[src/rtl/tone_capture_pkg.sv]
// Shared register map, bit positions and FSM state type for the tone_capture peripheral.
package tone_capture_pkg;

    localparam int unsigned CTRL_OFS    = 32'h00;
    localparam int unsigned STATUS_OFS  = 32'h04;
    localparam int unsigned HIGH_OFS    = 32'h08;
    localparam int unsigned PERIOD_OFS  = 32'h0C;
    localparam int unsigned EDGE_OFS    = 32'h10;
    localparam int unsigned TIMEOUT_OFS = 32'h14;

    localparam int unsigned CTRL_EN      = 0;
    localparam int unsigned CTRL_ONESHOT = 1;
    localparam int unsigned CTRL_IE      = 2;

    localparam int unsigned STAT_VALID = 0;
    localparam int unsigned STAT_OVF   = 1;
    localparam int unsigned STAT_BUSY  = 2;

    typedef enum logic [1:0] {
        StIdle,
        StWaitRise,
        StMeasHigh,
        StMeasLow
    } state_e;

endpackage

[src/rtl/tone_capture_pin_sync.sv]
// Two-flop synchronizer for the capture pin plus a third flop for rise/fall detection.
module pin_sync_edge (
    input  logic i_clk,
    input  logic i_rst,
    input  logic i_pin,
    output logic o_level,
    output logic o_rise,
    output logic o_fall
);

    logic r_s1;
    logic r_s2;
    logic r_s3;

    always_ff @(posedge i_clk) begin
        if (i_rst) begin
            r_s1 <= 1'b0;
            r_s2 <= 1'b0;
            r_s3 <= 1'b0;
        end else begin
            r_s1 <= i_pin;
            r_s2 <= r_s1;
            r_s3 <= r_s2;
        end
    end

    assign o_level = r_s2;
    assign o_rise  = r_s2 & ~r_s3;
    assign o_fall  = ~r_s2 & r_s3;

endmodule

[src/rtl/tone_capture.sv]
// Input-capture peripheral: measures high time and period of a pin in clk cycles,
// counts rising edges and exposes results through a simple register interface.
module tone_capture
    import tone_capture_pkg::*;
#(
    parameter int unsigned ADDRWIDTH = 8,
    parameter int unsigned CNTWIDTH  = 32
) (
    input  logic                 i_clk,
    input  logic                 i_rst,
    input  logic                 i_wr,
    input  logic [ADDRWIDTH-1:0] i_waddr,
    input  logic [31:0]          i_wdata,
    input  logic                 i_rd,
    input  logic [ADDRWIDTH-1:0] i_raddr,
    output logic [31:0]          o_rdata,
    input  logic                 i_cap_pin,
    output logic                 o_irq
);

    localparam logic [ADDRWIDTH-1:0] A_CTRL    = ADDRWIDTH'(CTRL_OFS);
    localparam logic [ADDRWIDTH-1:0] A_STATUS  = ADDRWIDTH'(STATUS_OFS);
    localparam logic [ADDRWIDTH-1:0] A_HIGH    = ADDRWIDTH'(HIGH_OFS);
    localparam logic [ADDRWIDTH-1:0] A_PERIOD  = ADDRWIDTH'(PERIOD_OFS);
    localparam logic [ADDRWIDTH-1:0] A_EDGE    = ADDRWIDTH'(EDGE_OFS);
    localparam logic [ADDRWIDTH-1:0] A_TIMEOUT = ADDRWIDTH'(TIMEOUT_OFS);

    logic                r_en;
    logic                r_oneshot;
    logic                r_ie;
    logic                r_valid;
    logic                r_ovf;
    logic [CNTWIDTH-1:0] r_timeout;
    logic [CNTWIDTH-1:0] r_high;
    logic [CNTWIDTH-1:0] r_period;
    logic [CNTWIDTH-1:0] r_edge_cnt;
    logic [CNTWIDTH-1:0] r_cnt;
    logic [31:0]         r_rdata;
    state_e              r_state;

    state_e              w_state_d;
    logic [CNTWIDTH-1:0] w_cnt_d;
    logic [CNTWIDTH-1:0] w_high_d;
    logic [CNTWIDTH-1:0] w_period_d;
    logic [CNTWIDTH-1:0] w_cnt_inc;
    logic                w_valid_set;
    logic                w_ovf_set;
    logic                w_en_clr;
    logic                w_cnt_sat;
    logic                w_timeout_hit;
    logic                w_level;
    logic                w_rise;
    logic                w_fall;
    logic                w_unused_level;
    logic                w_wr_ctrl;
    logic                w_wr_status;
    logic                w_wr_timeout;
    logic                w_busy;
    logic [31:0]         w_rd_data;

    pin_sync_edge u_pin_sync (
        .i_clk   (i_clk),
        .i_rst   (i_rst),
        .i_pin   (i_cap_pin),
        .o_level (w_level),
        .o_rise  (w_rise),
        .o_fall  (w_fall)
    );

    // Edges carry all the timing information; the level itself is not needed here.
    assign w_unused_level = w_level;

    assign w_wr_ctrl     = i_wr && (i_waddr == A_CTRL);
    assign w_wr_status   = i_wr && (i_waddr == A_STATUS);
    assign w_wr_timeout  = i_wr && (i_waddr == A_TIMEOUT);
    assign w_busy        = (r_state != StIdle);
    assign w_cnt_sat     = &r_cnt;
    assign w_cnt_inc     = w_cnt_sat ? r_cnt : r_cnt + CNTWIDTH'(1);
    assign w_timeout_hit = (r_timeout != '0) && (r_cnt == r_timeout);

    always_comb begin
        w_state_d   = r_state;
        w_cnt_d     = r_cnt;
        w_high_d    = r_high;
        w_period_d  = r_period;
        w_valid_set = 1'b0;
        w_ovf_set   = 1'b0;
        w_en_clr    = 1'b0;
        if (!r_en) begin
            w_state_d = StIdle;
        end else begin
            unique case (r_state)
                StIdle: begin
                    w_state_d = StWaitRise;
                end
                StWaitRise: begin
                    if (w_rise) begin
                        w_state_d = StMeasHigh;
                        w_cnt_d   = CNTWIDTH'(1);
                    end
                end
                StMeasHigh: begin
                    if (w_timeout_hit || w_cnt_sat) begin
                        w_ovf_set = 1'b1;
                        w_state_d = StWaitRise;
                    end else if (w_fall) begin
                        w_high_d  = r_cnt;
                        w_cnt_d   = w_cnt_inc;
                        w_state_d = StMeasLow;
                    end else begin
                        w_cnt_d = w_cnt_inc;
                    end
                end
                StMeasLow: begin
                    if (w_timeout_hit || w_cnt_sat) begin
                        w_ovf_set = 1'b1;
                        w_state_d = StWaitRise;
                    end else if (w_rise) begin
                        w_period_d  = r_cnt;
                        w_valid_set = 1'b1;
                        if (r_oneshot) begin
                            w_state_d = StIdle;
                            w_en_clr  = 1'b1;
                        end else begin
                            w_state_d = StMeasHigh;
                            w_cnt_d   = CNTWIDTH'(1);
                        end
                    end else begin
                        w_cnt_d = w_cnt_inc;
                    end
                end
                default: begin
                    w_state_d = StIdle;
                end
            endcase
        end
    end

    always_comb begin
        w_rd_data = '0;
        case (i_raddr)
            A_CTRL: begin
                w_rd_data[CTRL_EN]      = r_en;
                w_rd_data[CTRL_ONESHOT] = r_oneshot;
                w_rd_data[CTRL_IE]      = r_ie;
            end
            A_STATUS: begin
                w_rd_data[STAT_VALID] = r_valid;
                w_rd_data[STAT_OVF]   = r_ovf;
                w_rd_data[STAT_BUSY]  = w_busy;
            end
            A_HIGH:    w_rd_data = 32'(r_high);
            A_PERIOD:  w_rd_data = 32'(r_period);
            A_EDGE:    w_rd_data = 32'(r_edge_cnt);
            A_TIMEOUT: w_rd_data = 32'(r_timeout);
            default:   w_rd_data = '0;
        endcase
    end

    always_ff @(posedge i_clk) begin
        if (i_rst) begin
            r_state    <= StIdle;
            r_cnt      <= '0;
            r_high     <= '0;
            r_period   <= '0;
            r_en       <= 1'b0;
            r_oneshot  <= 1'b0;
            r_ie       <= 1'b0;
            r_valid    <= 1'b0;
            r_ovf      <= 1'b0;
            r_timeout  <= '0;
            r_edge_cnt <= '0;
            r_rdata    <= '0;
        end else begin
            r_state  <= w_state_d;
            r_cnt    <= w_cnt_d;
            r_high   <= w_high_d;
            r_period <= w_period_d;

            // A CPU write to CTRL overrides the one-shot auto-clear of EN.
            if (w_wr_ctrl) begin
                r_en      <= i_wdata[CTRL_EN];
                r_oneshot <= i_wdata[CTRL_ONESHOT];
                r_ie      <= i_wdata[CTRL_IE];
            end else if (w_en_clr) begin
                r_en <= 1'b0;
            end

            // New events win over a simultaneous write-1-to-clear.
            r_valid <= w_valid_set | (r_valid & ~(w_wr_status & i_wdata[STAT_VALID]));
            r_ovf   <= w_ovf_set | (r_ovf & ~(w_wr_status & i_wdata[STAT_OVF]));

            if (w_wr_timeout) begin
                r_timeout <= i_wdata[CNTWIDTH-1:0];
            end

            if (w_wr_ctrl && i_wdata[CTRL_EN] && !r_en) begin
                r_edge_cnt <= '0;
            end else if (r_en && w_rise && !(&r_edge_cnt)) begin
                r_edge_cnt <= r_edge_cnt + CNTWIDTH'(1);
            end

            if (i_rd) begin
                r_rdata <= w_rd_data;
            end
        end
    end

    assign o_rdata = r_rdata;
    assign o_irq   = r_valid & r_ie;

endmodule

[config.mk]
export PLATFORM = asap7
export DESIGN_NAME = tone_capture
export DESIGN_NICKNAME = d
export VERILOG_FILES = /design/src/rtl/tone_capture_pkg.sv /design/src/rtl/tone_capture_pin_sync.sv /design/src/rtl/tone_capture.sv
export SDC_FILE = /design/constraint.sdc
export NUM_CORES = 1
export LEC_CHECK = 0
export ABC_AREA = 1
export BUFFER_PORTS_ARGS = -buffer_cell BUFx2_ASAP7_75t_R
export CAP_MARGIN = 20
export CELL_PAD_IN_SITES_DETAIL_PLACEMENT = 1
export CELL_PAD_IN_SITES_GLOBAL_PLACEMENT = 1
export CORE_ASPECT_RATIO = 0.5
export CORE_UTILIZATION = 44
export CORNER = WC
export DETAILED_ROUTE_END_ITERATION = 8
export MAX_ROUTING_LAYER = M5
export PLACE_DENSITY_LB_ADDON = 0.1
export SYNTH_ARGS = -nofsm -noshare
export SYNTH_HDL_FRONTEND = slang
export SYNTH_SLANG_ARGS = --single-unit
[constraint.sdc]
# times in ps, capacitances in fF
create_clock -name i_clk -period 540 [get_ports i_clk]
set_input_delay 54 -clock i_clk [delete_from_list [all_inputs] [get_ports i_clk]]
set_output_delay 54 -clock i_clk [all_outputs]
set_load 5 [all_outputs]
[asap7_excerpts/config.mk]
# Excerpt of asap7/config.mk
# A value set with ?= is a default, which the design's own settings replace.
export DONT_USE_CELLS          = *x1p*_ASAP7* *xp*_ASAP7*
export DONT_USE_CELLS          += SDF* ICG*
export PLACE_DENSITY ?= 0.60
export MIN_ROUTING_LAYER       ?= M2
export MIN_CLK_ROUTING_LAYER   ?= M4
export MAX_ROUTING_LAYER       ?= M7
[asap7_excerpts/tech.lef]
# Excerpt of asap7/lef/asap7_tech_1x_201209.lef
LAYER M1
  TYPE ROUTING ;
  DIRECTION VERTICAL ;
  PITCH 0.036 ;
  WIDTH 0.018 ;
END M1
LAYER M2
  TYPE ROUTING ;
  DIRECTION HORIZONTAL ;
  WIDTH 0.018 ;
  PITCH 0.045 0.036 ;
END M2
LAYER M3
  TYPE ROUTING ;
  DIRECTION VERTICAL ;
  PITCH 0.036 ;
  WIDTH 0.018 ;
END M3
LAYER M4
  TYPE ROUTING ;
  DIRECTION HORIZONTAL ;
  PITCH 0.048 ;
  WIDTH 0.024 ;
END M4
LAYER M5
  TYPE ROUTING ;
  DIRECTION VERTICAL ;
  PITCH 0.048 ;
  WIDTH 0.024 ;
END M5
LAYER M6
  TYPE ROUTING ;
  DIRECTION HORIZONTAL ;
  PITCH 0.064 ;
  WIDTH 0.032 ;
END M6
LAYER M7
  TYPE ROUTING ;
  DIRECTION VERTICAL ;
  PITCH 0.064 ;
  WIDTH 0.032 ;
  TYPE ROUTING ;
  DIRECTION VERTICAL ;
END M7
# Excerpt of asap7/lef/asap7sc7p5t_28_R_1x_220121a.lef
SITE asap7sc7p5t
  CLASS CORE ;
  SIZE 0.054 BY 0.270 ;
END asap7sc7p5t
[asap7_excerpts/setRC.tcl]
# Excerpt of asap7/setRC.tcl
# kohm/um and fF/um, for estimates until the routed wires are extracted.
set_layer_rc -layer M2 -resistance 4.62311E-02 -capacitance 1.84542E-01
set_layer_rc -layer M3 -resistance 3.63251E-02 -capacitance 1.53955E-01
set_layer_rc -layer M4 -resistance 2.03083E-02 -capacitance 1.89434E-01
set_layer_rc -layer M5 -resistance 1.93005E-02 -capacitance 1.71593E-01
set_layer_rc -layer M6 -resistance 1.18619E-02 -capacitance 1.76146E-01
set_layer_rc -layer M7 -resistance 1.25311E-02 -capacitance 1.47030E-01
set_wire_rc -signal -resistance 3.23151E-02 -capacitance 1.73323E-01
set_wire_rc -clock -resistance 5.13971E-02 -capacitance 1.44549E-01
[asap7_excerpts/cells.lib]
/* An excerpt, not the whole library; the values are those that the flow read. Cells: for some kinds
   of gate, the type with the most instances after synthesis of the first run. Some cells of the
   worst setup path after synthesis of the first run are included. Delay tables are given for some
   arcs of that path, cut to the rows and columns near its slews and loads. Of an arc's conditions,
   only those that set its delay on the path are kept. All files have the units and conditions of
   the first. Other cells, attributes and tables are omitted. */
/* asap7/lib/NLDM/asap7sc7p5t_AO_RVT_SS_nldm_211120.lib.gz */
library (asap7sc7p5t_AO_RVT_SS_nldm_211120) {
  delay_model : table_lookup;
  capacitive_load_unit (1,ff);
  leakage_power_unit : "1pW";
  time_unit : "1ps";
  voltage_unit : "1V";
  input_threshold_pct_fall : 50;
  input_threshold_pct_rise : 50;
  nom_temperature : 100;
  nom_voltage : 0.63;
  output_threshold_pct_fall : 50;
  output_threshold_pct_rise : 50;
  slew_lower_threshold_pct_fall : 10;
  slew_lower_threshold_pct_rise : 10;
  slew_upper_threshold_pct_fall : 90;
  slew_upper_threshold_pct_rise : 90;
  operating_conditions (PVT_0P63V_100C) {
    process : 1;
    temperature : 100;
    voltage : 0.63;
  }
  lu_table_template (delay_template_7x7_x1) {
    variable_1 : input_net_transition;
    variable_2 : total_output_net_capacitance;
  }
  cell (AOI21x1_ASAP7_75t_R) {
    area : 0.11664;
    leakage_power () {
      value : 1808.77;
    }
    pin (Y) {
      direction : output;
      function : "(!A1 * !B) + (!A2 * !B)";
      max_capacitance : 23.04;
      timing () {
        related_pin : "A2";
        timing_sense : negative_unate;
        timing_type : combinational;
        cell_rise (delay_template_7x7_x1) {
          index_1 ("20, 40");
          index_2 ("0.36, 0.72, 1.44");
          values ( \
            "16.424, 18.8221, 23.4439", \
            "19.9613, 22.8421, 28.1972" \
          );
        }
      }
    }
    pin (A1) {
      direction : input;
      capacitance : 1.02945;
      rise_capacitance : 1.02081;
      fall_capacitance : 1.02945;
    }
    pin (A2) {
      direction : input;
      capacitance : 0.885352;
      rise_capacitance : 0.885352;
      fall_capacitance : 0.883103;
    }
    pin (B) {
      direction : input;
      capacitance : 1.06635;
      rise_capacitance : 1.06635;
      fall_capacitance : 1.06424;
    }
  }
}
/* asap7/lib/NLDM/asap7sc7p5t_INVBUF_RVT_SS_nldm_220122.lib.gz */
library (asap7sc7p5t_INVBUF_RVT_SS_nldm_211120) {
  lu_table_template (delay_template_7x7_x1) {
    variable_1 : input_net_transition;
    variable_2 : total_output_net_capacitance;
  }
  cell (BUFx3_ASAP7_75t_R) {
    area : 0.08748;
    pin (Y) {
      direction : output;
      function : "A";
      max_capacitance : 92.16;
      timing () {
        related_pin : "A";
        timing_sense : positive_unate;
        timing_type : combinational;
        cell_fall (delay_template_7x7_x1) {
          index_1 ("10, 20");
          index_2 ("5.76, 11.52, 23.04");
          values ( \
            "35.4588, 45.4512, 64.3912", \
            "39.1304, 49.1311, 68.0859" \
          );
        }
      }
    }
    pin (A) {
      direction : input;
      capacitance : 0.587707;
      rise_capacitance : 0.587656;
      fall_capacitance : 0.587707;
    }
  }
  cell (INVx1_ASAP7_75t_R) {
    area : 0.04374;
    leakage_power () {
      value : 707.158;
    }
    pin (Y) {
      direction : output;
      function : "!A";
      max_capacitance : 46.08;
    }
    pin (A) {
      direction : input;
      capacitance : 0.578766;
      rise_capacitance : 0.578766;
      fall_capacitance : 0.578112;
    }
  }
}
/* asap7/lib/NLDM/asap7sc7p5t_OA_RVT_SS_nldm_211120.lib.gz */
library (asap7sc7p5t_OA_RVT_SS_nldm_211120) {
  lu_table_template (delay_template_7x7_x1) {
    variable_1 : input_net_transition;
    variable_2 : total_output_net_capacitance;
  }
  cell (OA21x2_ASAP7_75t_R) {
    area : 0.10206;
    pin (Y) {
      direction : output;
      function : "(A1 * B) + (A2 * B)";
      max_capacitance : 92.16;
      timing () {
        related_pin : "B";
        timing_sense : positive_unate;
        timing_type : combinational;
        when : "(A1 * !A2)";
        cell_rise (delay_template_7x7_x1) {
          index_1 ("20, 40, 80");
          index_2 ("1.44, 2.88, 5.76");
          values ( \
            "35.238, 41.0318, 51.1656", \
            "40.1875, 45.9779, 56.11", \
            "48.4416, 54.4008, 64.7197" \
          );
        }
      }
    }
    pin (A1) {
      direction : input;
      capacitance : 0.513005;
      rise_capacitance : 0.508331;
      fall_capacitance : 0.513005;
    }
    pin (A2) {
      direction : input;
      capacitance : 0.542924;
      rise_capacitance : 0.542924;
      fall_capacitance : 0.542145;
    }
    pin (B) {
      direction : input;
      capacitance : 0.531608;
      rise_capacitance : 0.531608;
      fall_capacitance : 0.525547;
    }
  }
}
/* asap7/lib/NLDM/asap7sc7p5t_SEQ_RVT_SS_nldm_220123.lib */
library (asap7sc7p5t_SEQ_RVT_SS_nldm_220123) {
  lu_table_template (delay_template_7x7) {
    variable_1 : input_net_transition;
    variable_2 : total_output_net_capacitance;
  }
  cell (DFFHQNx1_ASAP7_75t_R) {
    area : 0.2916;
    leakage_power () {
      value : 3148.24;
    }
    pin (QN) {
      direction : output;
      function : "IQN";
      max_capacitance : 46.08;
      timing () {
        related_pin : "CLK";
        timing_sense : non_unate;
        timing_type : rising_edge;
        cell_rise (delay_template_7x7) {
          index_1 ("5, 10");
          index_2 ("1.44, 2.88, 5.76");
          values ( \
            "76.5347, 89.0468, 110.158", \
            "78.3365, 90.8545, 111.962" \
          );
        }
      }
    }
    pin (CLK) {
      direction : input;
      capacitance : 0.446638;
      rise_capacitance : 0.446567;
      fall_capacitance : 0.446638;
    }
    pin (D) {
      direction : input;
      capacitance : 0.524726;
      rise_capacitance : 0.524726;
      fall_capacitance : 0.518657;
    }
    ff (IQN,IQNN) {
      clocked_on : "CLK";
      next_state : "!D";
    }
  }
}
/* asap7/lib/NLDM/asap7sc7p5t_SIMPLE_RVT_SS_nldm_211120.lib.gz */
library (asap7sc7p5t_SIMPLE_RVT_SS_nldm_211120) {
  lu_table_template (delay_template_7x7_x1) {
    variable_1 : input_net_transition;
    variable_2 : total_output_net_capacitance;
  }
  cell (NAND2x1_ASAP7_75t_R) {
    area : 0.08748;
    pin (Y) {
      direction : output;
      function : "(!A) + (!B)";
      max_capacitance : 46.08;
      timing () {
        related_pin : "B";
        timing_sense : negative_unate;
        timing_type : combinational;
        cell_fall (delay_template_7x7_x1) {
          index_1 ("20, 40, 80, 160");
          index_2 ("1.44, 2.88");
          values ( \
            "17.3212, 23.6727", \
            "22.6604, 30.5918", \
            "29.4689, 40.4363", \
            "38.0318, 53.0942" \
          );
        }
      }
    }
    pin (A) {
      direction : input;
      capacitance : 0.924899;
      rise_capacitance : 0.924899;
      fall_capacitance : 0.89242;
    }
    pin (B) {
      direction : input;
      capacitance : 0.924444;
      rise_capacitance : 0.924352;
      fall_capacitance : 0.924444;
    }
  }
}
==> The excerpt's cells in the synthesized netlist of the first run <==
{ "synth_cell_usage": {"columns": ["lib_cell", "n", "total_area_um2"], "rows": [
  ["DFFHQNx1", 202, 58.903],
  ["INVx1", 158, 6.911],
  ["AOI21x1", 140, 16.330],
  ["NAND2x1", 132, 11.547],
  ["OA21x2", 113, 11.533],
  ["BUFx3", 19, 1.662],
  ["types not in the excerpt (29)", 589, 64.123],
  ["all cells", 1353, 171.009]
]} }

==> Worst setup path after synthesis of the first run, arc by arc <==
Ideal clock, no wire load.
{ "synth_launch": {"kind": "flip-flop to flip-flop", "launch_clock_arrival_ps": 0.0} }
{ "synth_arcs": {"columns": ["lib_cell", "pins", "edges", "input_slew_ps", "fanout", "output_load_fF", "cell_delay_ps", "out_arrival_ps"], "rows": [
  ["DFFHQNx1", "CLK to QN", "rise to rise", 0.0, 5, 5.24, 104.5, 104.5],
  ["NOR2x2", "A to Y", "rise to fall", 90.2, 3, 3.26, 42.0, 146.6],
  ["NAND2x2", "A to Y", "fall to rise", 42.1, 3, 3.63, 35.6, 182.1],
  ["NOR2x2", "A to Y", "rise to fall", 41.7, 2, 2.41, 27.1, 209.2],
  ["NAND2x2", "B to Y", "fall to rise", 26.4, 4, 3.14, 25.6, 234.8],
  ["INVx2", "A to Y", "rise to fall", 36.9, 2, 2.44, 20.2, 255.1],
  ["NAND2x2", "B to Y", "fall to rise", 20.8, 5, 4.26, 27.4, 282.4],
  ["INVx2", "A to Y", "rise to fall", 41.1, 2, 1.59, 17.9, 300.3],
  ["AOI21x1", "B to Y", "fall to rise", 18.0, 4, 3.30, 35.6, 335.9],
  ["NAND2x1", "B to Y", "rise to fall", 58.1, 2, 1.62, 26.9, 362.9],
  ["BUFx6f", "A to Y", "fall to fall", 30.6, 10, 7.18, 37.3, 400.1],
  ["BUFx3", "A to Y", "fall to fall", 19.6, 10, 8.83, 44.3, 444.4],
  ["AOI21x1", "A2 to Y", "fall to rise", 36.2, 1, 0.53, 20.6, 465.1],
  ["OA21x2", "B to Y", "rise to rise", 27.2, 1, 0.52, 33.3, 498.4]
]} }
{ "synth_capture": {"arrival_ps": 498.4, "t_required_ps": 511.1, "setup_slack_ps": 12.7} }

==> metrics.cfg, run 1 <==
[flow_run]
maxCapViolations = 0

[detailed_routing]
dr.pass1.iters = 3
drt-total-wl_um = 4670
ant_nets = 0
drtIter0Drc = 225
routedWlPerCell_um = 2.83
avgViaCountPerCell = 7.66
drc_errors = 0
vias = 12600

[global_routing]
grt_usage_pct = 15.1
grt_pass1_vias = 11600
grt_pass1_wl_um = 6770
grt_max_degree = 65
overflow = 0

[worst_setup_path]
cp-end-kind = register
crit_fanout = 14
arrival_ps = 642
critPathKind = reg2reg
required_ps = 629
startpoint_type = register
r2r_cells = 11

[placement]
post-place-cells = 1554
dp_hpwl_um = 3510
io_buffers = 85
gp_congestion = 0.651
post-place-ws_ps = -16.5

[synthesis]
synth.cell_area_sq_um = 171
synthCells = 1353
synth_seq_cells = 202
yosys.area.top_type = DFFHQNx1
ys.flop_type = DFFHQNx1
ys_warn_count = 1
syn_area_per_cell_sq_um = 0.126
synthArstFlopShare_pct = 0
synthTopCellsByCount = DFFHQNx1 (202), INVx1 (158), AOI21x1 (140), NAND2x1 (132), OA21x2 (113)
syn-num-nets = 1406
synth_area_leaders = DFFHQNx1 (34%), AOI21x1 (9.5%), NAND2x1 (6.8%), OA21x2 (6.7%), NOR2x1 (5.2%)
yosysSeqAreaShare_pct = 34.4
yosysUniqueCellTypes = 35
yosysMostFrequentCell = DFFHQNx1
yosysTopAreaCellShare_pct = 34.4

[clock_network]
clk_pin_slew_ps = 26
clk_latency_ps = 119
cts_tree = done
numCtsBuffers = 13
cts.sinks = 202
cts_buffer_depth = 3
clock_tree.root_cell = BUFx8
htreeDepth = 1

[floorplanning]
core_area_sq_um = 383
dieArea_sq_um = 476
rows = 51
io-pin-count = 86
fp.dieH_um = 15.9
die_w_um = 29.9
start_util_pct = 44.7

[sta]
skew_ps = 13.0
fmax_ghz = 1.81
setup_viol = 23
worstMarginPinSlew_ps = 253
relSlewSlack_pct = 20.8
fin_crit_sh_pct = 102
min_period_ps = 552
rsz0062_at_grt = true
finalHoldViolations = 0
layout_setup_ws_ps = -12.2
slew_violations = 0

[finish]
fin_cells = 1651
final_util_pct = 50.2
nets = 1570
num_antenna_cells = 0
drive_gt1_share_pct = 38.4
area_growth_pct = 12.4

[pwr]
p_switching_w = 0.000159
p_clk_share_pct = 40.5
power_density_nw_per_um2 = 3530
switching_share_pct = 23.5
power_leakage_nw = 2670
combPwrFrac_pct = 7.3
peakVddDrop_uv = 1850
p_seq_share_pct = 52.2
p_total_w = 0.000679
p_int_w = 0.000517

[worst_hold_path]
min-delay-path-class = in2reg
whs_path_depth = 3

[run_status]
violations = negative setup slack
status = complete, but fails checks

-- power by group through the flow --
| stage | clock network, W | logic [W] | registers (W) |
|---|---|---|---|
| final | 0.000275 | 0.0000497 | 0.000354 |
| after global routing | 0.000285 | 0.0000516 | 0.000354 |
| after CTS | 0.000276 | 0.0000496 | 0.000355 |
| after detailed placement | 0 | 0.0000460 | 0.000366 |
| after global placement | 0 | 0.0000457 | 0.000366 |
| after floorplan | 0 | 0.0000331 | 0.000366 |
-- final cells by class --
type,count,area (sq um)
sequential,202,58.9
tap,128,3.73
timing repair buffer,263,21.6
fill,2574,191
multi-input combinational,876,95.9
clock buffer,19,4.75
clock inverter,2,0.219
inverter,161,7.17
-- critical path: stages (launching register included) --
cell and delay [ps]:
DFFHQNx1 112, XNOR2x2 57, NAND2x1 16, NOR2x1 21, NAND2x1 21, AOI21x1 35
INVx1 24, OAI21x1 54, NOR3x2 67, BUFx6f 55, BUFx2 36, AOI21x1 17
-- per-layer routing --
metal / wire length, um / part of all wire, % / up-vias / global-route usage (%)
M3: 1940 / 42 / 582 / 20.2
M6: 0 / 0 / 0 / -
M7: 0 / 0 / - / -
M5: 127 / 2.7 / 0 / 1.90
M4: 401 / 8.6 / 110 / 3.41
M2: 2200 / 47 / 7175 / 31.2
M1: - / - / 4775 / -
-- what timing repair did --
action | 4_1_cts | 5_1_grt
resized for setup | 0 | 22
pin swaps | 2 | 13
setup endpoints to repair | 50 | 84
hold buffers | 36 | 0
gates cloned | 0 | 1
hold endpoints to repair | 50 | 0
setup buffers | 7 | 32
-- cell families (layout without fill, tap and decap cells) --
kind of cell,after synthesis,in the layout,share of synthesized area (%)
buffers and inverters,275,445,9.62
XOR/XNOR,49,49,4.60
flip-flops,202,202,34.4
AND/OR/NAND/NOR,395,395,21.8
AO/OA/AOI/OAI,432,432,29.6
-- placed cells by master, fill, tap and decap left out, types with 10 or more instances in the layout --
cell type / count
XNOR2x2: 33
BUFx6f: 17
OA211x2: 36
XOR2x2: 16
AND3x1: 39
NAND3x1: 11
AND2x2: 47
OA21x2: 113
NAND2x1: 131
OAI21x1: 46
AO21x1: 41
OA22x2: 22
DFFHQNx1: 201
AOI221x1: 23
BUFx16f: 10
OR3x1: 14
NOR2x1: 101
BUFx2: 222
AOI21x1: 140
BUFx3: 18
INVx1: 154
OR2x2: 11
-- worst paths after layout --
check                                startpoint            endpoint  slack (ps)
worst max register to register    r_timeout[29]          r_high[25]         -12
worst min-delay path                      i_rst             r_valid           8
worst max-delay path              r_timeout[29]          r_high[25]         -12
worst min register to register  u_pin_sync.r_s1  u_pin_sync.o_level          74
-- per-stage QoR --
| stage | hold WS (ps) | cell area [sq um] | TNS (ps) |
|---|---|---|---|
| 2_1_floorplan | 65.0 | 171 | 0 |
| 3_3_place_gp | 75.1 | 180 | -441 |
| 3_5_place_dp | 73.9 | 180 | -241 |
| 4_1_cts | 6.70 | 189 | 0 |
| 5_1_grt | 5.27 | 192 | -204 |
| 6_report | 7.72 | 192 | -134 |
-- state kept, by name, summed over array words and instances, names as in the netlist --
register	cells
r_timeout	32
o_rdata	32
r_ie	1
u_pin_sync.r_s1	1
r_oneshot	1
u_pin_sync.o_level	1
r_valid	1
r_cnt	32
r_period	32
r_edge_cnt	32
r_en	1
r_state	2
r_ovf	1
r_high	32
u_pin_sync.r_s3	1
Power figures use the tool's default switching activity.
==> run 2: changes to the inputs <==
Settings changed: PLACE_DENSITY set to 0.81, PLACE_DENSITY_LB_ADDON 0.1 to not set.
==> run 2 against run 1 <==
Compared with the run above: the flow now finishes without violations; final cell count is 0.79% lower; via count is 0.23% higher; core utilization is 0.34 points lower; routed wire length is 3.4% lower; die area stayed put; power is 0.74% higher; critical path type unchanged; critical endpoint is now r_high[24]; largest power group unchanged; highest routed layer unchanged.
==> metrics.cfg, run 2 (synthesized netlist as in run 1, its figures left out) <==
[run_status]
status = completed

[finish]
area_growth_pct = 11.7
fill_cells = 2596
final_common_cell = BUFx2
layout_common_cells = BUFx2 (222), DFFHQNx1 (202), INVx1 (154), AOI21x1 (140), NAND2x1 (132)
seqCellArea_sq_um = 58.9
drive_gt1_share_pct = 37.6
nets = 1557
fin_area_sq_um = 191
num_antenna_cells = 0
multi_input_area_sq_um = 95.7
fin_cells = 1638

[worst_hold_path]
min-delay-path-class = in2reg
min_to = r_timeout[10]
whs_path_depth = 3
min_from = i_wdata[10]

[floorplanning]
core_area_sq_um = 383
dieArea_sq_um = 476
fp.dieH_um = 15.9
io-pin-count = 86
die_w_um = 29.9
start_util_pct = 44.7
rows = 51

[detailed_routing]
dr.pass1.iters = 4
dr_wl_m4_um = 411
drc_errors = 0
wl_m2_um = 1790
ant_nets = 0
route.top_layer_used = M5
drt-total-wl_um = 4510
avgViaCountPerCell = 7.74
routedWlPerCell_um = 2.75
vias = 12700
drtIter0Drc = 195
m3_length_um = 2170

[worst_setup_path]
ff2ff_setup_slack_ps = 4
r2r_cells = 12
r2r-start = r_timeout[3]
arrival_ps = 622
reg2reg_to = r_high[24]
crit_fanout = 11
startpoint_type = register
critPathKind = reg2reg
required_ps = 626
cp-end-kind = register

[placement]
io_buffers = 85
place_area_sq_um = 181
gp_congestion = 0.635
dp_hpwl_um = 3320
post-place-cells = 1557

[global_routing]
overflow = 0
grt_usage_pct = 14.5
grt_max_degree = 65
grt_pass1_wl_um = 6660
grt_pass1_vias = 12000

[pwr]
peakVddDrop_uv = 1530
power_leakage_nw = 2630
power_density_nw_per_um2 = 3580

[sta]
worstMarginPinSlew_ps = 283
fmax_ghz = 1.87
slew_violations = 0
relSlewSlack_pct = 11.7
setup_viol = 0
fin_tns_setup_ps = 0
finalHoldViolations = 0
min_period_ps = 536
rsz0062_at_grt = true
skew_ps = 9.98
holdWs_ps = 15.1
fin_crit_sh_pct = 99.2

[clock_network]
clk_latency_ps = 115
cts_buffer_depth = 3
numCtsBuffers = 13
clk_pin_slew_ps = 25
cts.sinks = 202
clock_tree.root_cell = BUFx8
cts_tree = done
htreeDepth = 1

[flow_run]
maxCapViolations = 0

==> run 2: worst max-delay path: stages, from the launching register on <==
cell and delay (ps):
DFFHQNx1 110, XNOR2x2 71, NAND2x1 26, NOR2x1 23, NAND2x1 32, NOR2x1 25
NAND2x1 22, OAI21x1 35, NOR3x2 36, BUFx6f 40, BUFx12f 34, OAI21x1 20
AOI21x1 27
==> run 2: power by group <==
part | switching, W | internal, W
sequential | 0.00000201 | 0.000352
combinational | 0.0000278 | 0.0000200
clock | 0.000127 | 0.000152
==> run 2: worst max-delay path by stage <==
stage                       from      endpoint  slack (ps)  cells past startpoint
floorplan               r_cnt[9]  r_period[18]          13                     13
finish              r_timeout[3]    r_high[24]           4                     12
detailed placement  r_timeout[3]    r_high[24]           8                     11
global route            r_cnt[0]  r_period[18]          -5                     13
CTS                 r_timeout[3]    r_high[24]           3                     11
global placement        r_cnt[0]    r_high[25]          19                     12
==> run 2: per-layer routing <==
| layer | vias to the layer above | global-route usage [%] |
|---|---|---|
| M6 | 0 | - |
| M5 | 0 | 1.97 |
| M7 | - | - |
| M2 | 7118 | 26.4 |
| M1 | 4751 | - |
| M4 | 130 | 2.42 |
| M3 | 672 | 23.1 |
==> run 2: what timing repair did <==
item                                    in CTS  in global routing
endpoints found under the setup margin       0                 60
hold endpoints to repair                    40                  0
resized for setup                            0                 10
setup buffers                                0                 22
hold buffers                                36                  0
==> run 2: area by class of cell <==
class / count / area share, %
multi-input combinational: 876 / 50.1
timing repair buffer: 250 / 10.5
inverter: 161 / 3.76
clock inverter: 2 / 0.221
clock buffer: 19 / 2.59
tap: 128 / 1.95
sequential: 202 / 30.8
==> run 2: stage by stage <==
stage,utilization (%),total power (W),worst slack [ps]
detailed placement,47.1,0.000412,7.91
floorplan,-,0.000399,12.7
global placement,47.1,0.000412,19.4
CTS,49.2,0.000683,3.37
finish,49.9,0.000684,4.12
global route,49.9,0.000695,-5.50
==> run 3: changes to the inputs <==
Settings changed: CELL_PAD_IN_SITES_DETAIL_PLACEMENT 1 to not set, CELL_PAD_IN_SITES_GLOBAL_PLACEMENT 1 to not set, CORE_UTILIZATION 44 to 52, PLACE_DENSITY 0.81 to 0.78.
==> run 3 against run 2 <==
Compared with the run above: the run now ends with negative setup slack unresolved; combinational power about the same; die area down 14%; non-clock buffer count up 7; hold slack worse by 12 ps; sequential share of layout area about the same; register-to-register slack worse by 8 ps; design area down 0.11%; maximum frequency down 1.4%.
==> metrics.cfg, run 3 (synthesized netlist as in run 1, its figures left out) <==
[run_status]
status = complete, but fails checks
violations = negative setup slack

[detailed_routing]
drc_errors = 0
ant_nets = 0
dr.pass1.iters = 4
avgViaCountPerCell = 7.74
drtIter0Drc = 262
drt-total-wl_um = 4110
vias = 12600
routedWlPerCell_um = 2.51

[sta]
holdWs_ps = 3.29
finalHoldViolations = 0
worstMarginPinSlew_ps = 267
min_period_ps = 544
skew_ps = 11.2
layout_setup_ws_ps = -3.63
fmax_ghz = 1.84
slew_violations = 0
relSlewSlack_pct = 16.4
fin_crit_sh_pct = 101
setup_viol = 11
rsz0062_at_grt = true

[worst_setup_path]
arrival_ps = 635
required_ps = 632
startpoint_type = register
cp-end-kind = register
crit_fanout = 12
critPathKind = reg2reg

[placement]
io_buffers = 85
gp_congestion = 0.655
dp_hpwl_um = 2990

[clock_network]
cts_buffer_depth = 3
htreeDepth = 1
clk_latency_ps = 117
clock_tree.root_cell = BUFx8
numCtsBuffers = 13
cts.sinks = 202
clk_pin_slew_ps = 26
cts_tree = done

[finish]
fill_cells = 1582
num_antenna_cells = 0
final_common_cell = BUFx2
layout_common_cells = BUFx2 (217), DFFHQNx1 (202), INVx1 (154), AOI21x1 (140), NAND2x1 (132)
area_growth_pct = 11.5
final_util_pct = 58.7
drive_gt1_share_pct = 37.9
nets = 1564

[global_routing]
grt_max_degree = 45
grt_usage_pct = 14.9
overflow = 0
grt_pass1_wl_um = 6070
grt_pass1_vias = 11300

[floorplanning]
die_w_um = 27.6
dieArea_sq_um = 410
fp.dieH_um = 14.8
core_area_sq_um = 325
start_util_pct = 52.6
rows = 47
io-pin-count = 86

[flow_run]
maxCapViolations = 0

[worst_hold_path]
min-delay-path-class = in2reg

[pwr]
power_leakage_nw = 2650
peakVddDrop_uv = 2110
power_density_nw_per_um2 = 3410

-- run 3: changes by cell type in the layout (fill, tap and decap cells not counted), moves of 2 or more --
cell    change
BUFx4f      +3
BUFx3       +8
BUFx24      -2
BUFx2       -5
-- run 3: what timing repair did --
item / CTS / global route
hold buffers: 34 / 0
hold endpoints to repair: 36 / 0
resized for setup: 1 / 33
pin swaps: 2 / 19
cloned: 0 / 3
setup buffers: 6 / 44
endpoints found under the setup margin: 13 / 73
-- run 3: where the power goes --
part / internal, W / switching (W) / leakage [nW] / total [W]
Sequential: 0.000352 / 0.00000194 / 513 / 0.000355
Clock: 0.000124 / 0.000122 / 89.2 / 0.000246
Combinational: 0.0000203 / 0.0000274 / 2040 / 0.0000498
Total: 0.000497 / 0.000152 / 2650 / 0.000651
-- run 3: worst max-delay path, stage by stage, from the launching register on --
cell and delay, ps:
DFFHQNx1 110, XNOR2x2 70, NAND2x1 22, NOR2x1 22
NAND2x1 28, NOR2x1 26, NAND2x1 21, OAI21x1 29
BUFx6f 38, NOR3x2 33, BUFx6f 39, BUFx12f 28
OAI21x1 20, AOI21x1 24
-- run 3: path summary, 6_finish.rpt --
check | from | slack, ps | depth (start not counted) | to
max | r_cnt[12] | -4 | 13 | r_high[20]
min | i_rst | 3 | 2 | r_cnt[6]
max reg2reg | r_cnt[12] | -4 | 13 | r_high[20]
min reg2reg | u_pin_sync.r_s1 | 74 | 1 | u_pin_sync.o_level
-- run 3: cell type report --
class                           instances  area, sq um  share of cell area [%]
Clock buffer                           17         4.11                    2.16
Clock inverter                          2        0.394                   0.206
Inverter                              161         7.17                    3.76
Multi-Input combinational cell        876         95.7                    50.2
Sequential cell                       202         58.9                    30.9
Tap cell                              118         3.44                    1.80
Timing Repair Buffer                  257         21.1                    11.0
-- run 3: through the flow --
| stage | std cells | instance area (sq um) | setup TNS (ps) | power [W] | setup WS (ps) |
|---|---|---|---|---|---|
| 2_1_floorplan | 1353 | 171 | 0 | 0.000399 | 12.7 |
| 3_3_place_gp | 1527 | 178 | -2.61 | 0.000411 | -2.46 |
| 3_5_place_dp | 1527 | 178 | -4.26 | 0.000411 | -1.89 |
| 4_1_cts | 1586 | 186 | 0 | 0.000650 | 0.319 |
| 5_1_grt | 1633 | 191 | -316 | 0.000662 | -14.6 |
| 6_report | 1633 | 191 | -14.9 | 0.000651 | -3.63 |
-- run 3: metal layers --
layer	share of wire (%)	vias to the layer above	routed length, um	track usage [%]
M7	0	-	0	-
M6	0	0	0	-
M5	3.0	0	122	2.20
M4	13	122	522	2.55
M3	46	899	1890	21.8
M2	38	6849	1570	29.4
M1	-	4762	-	-
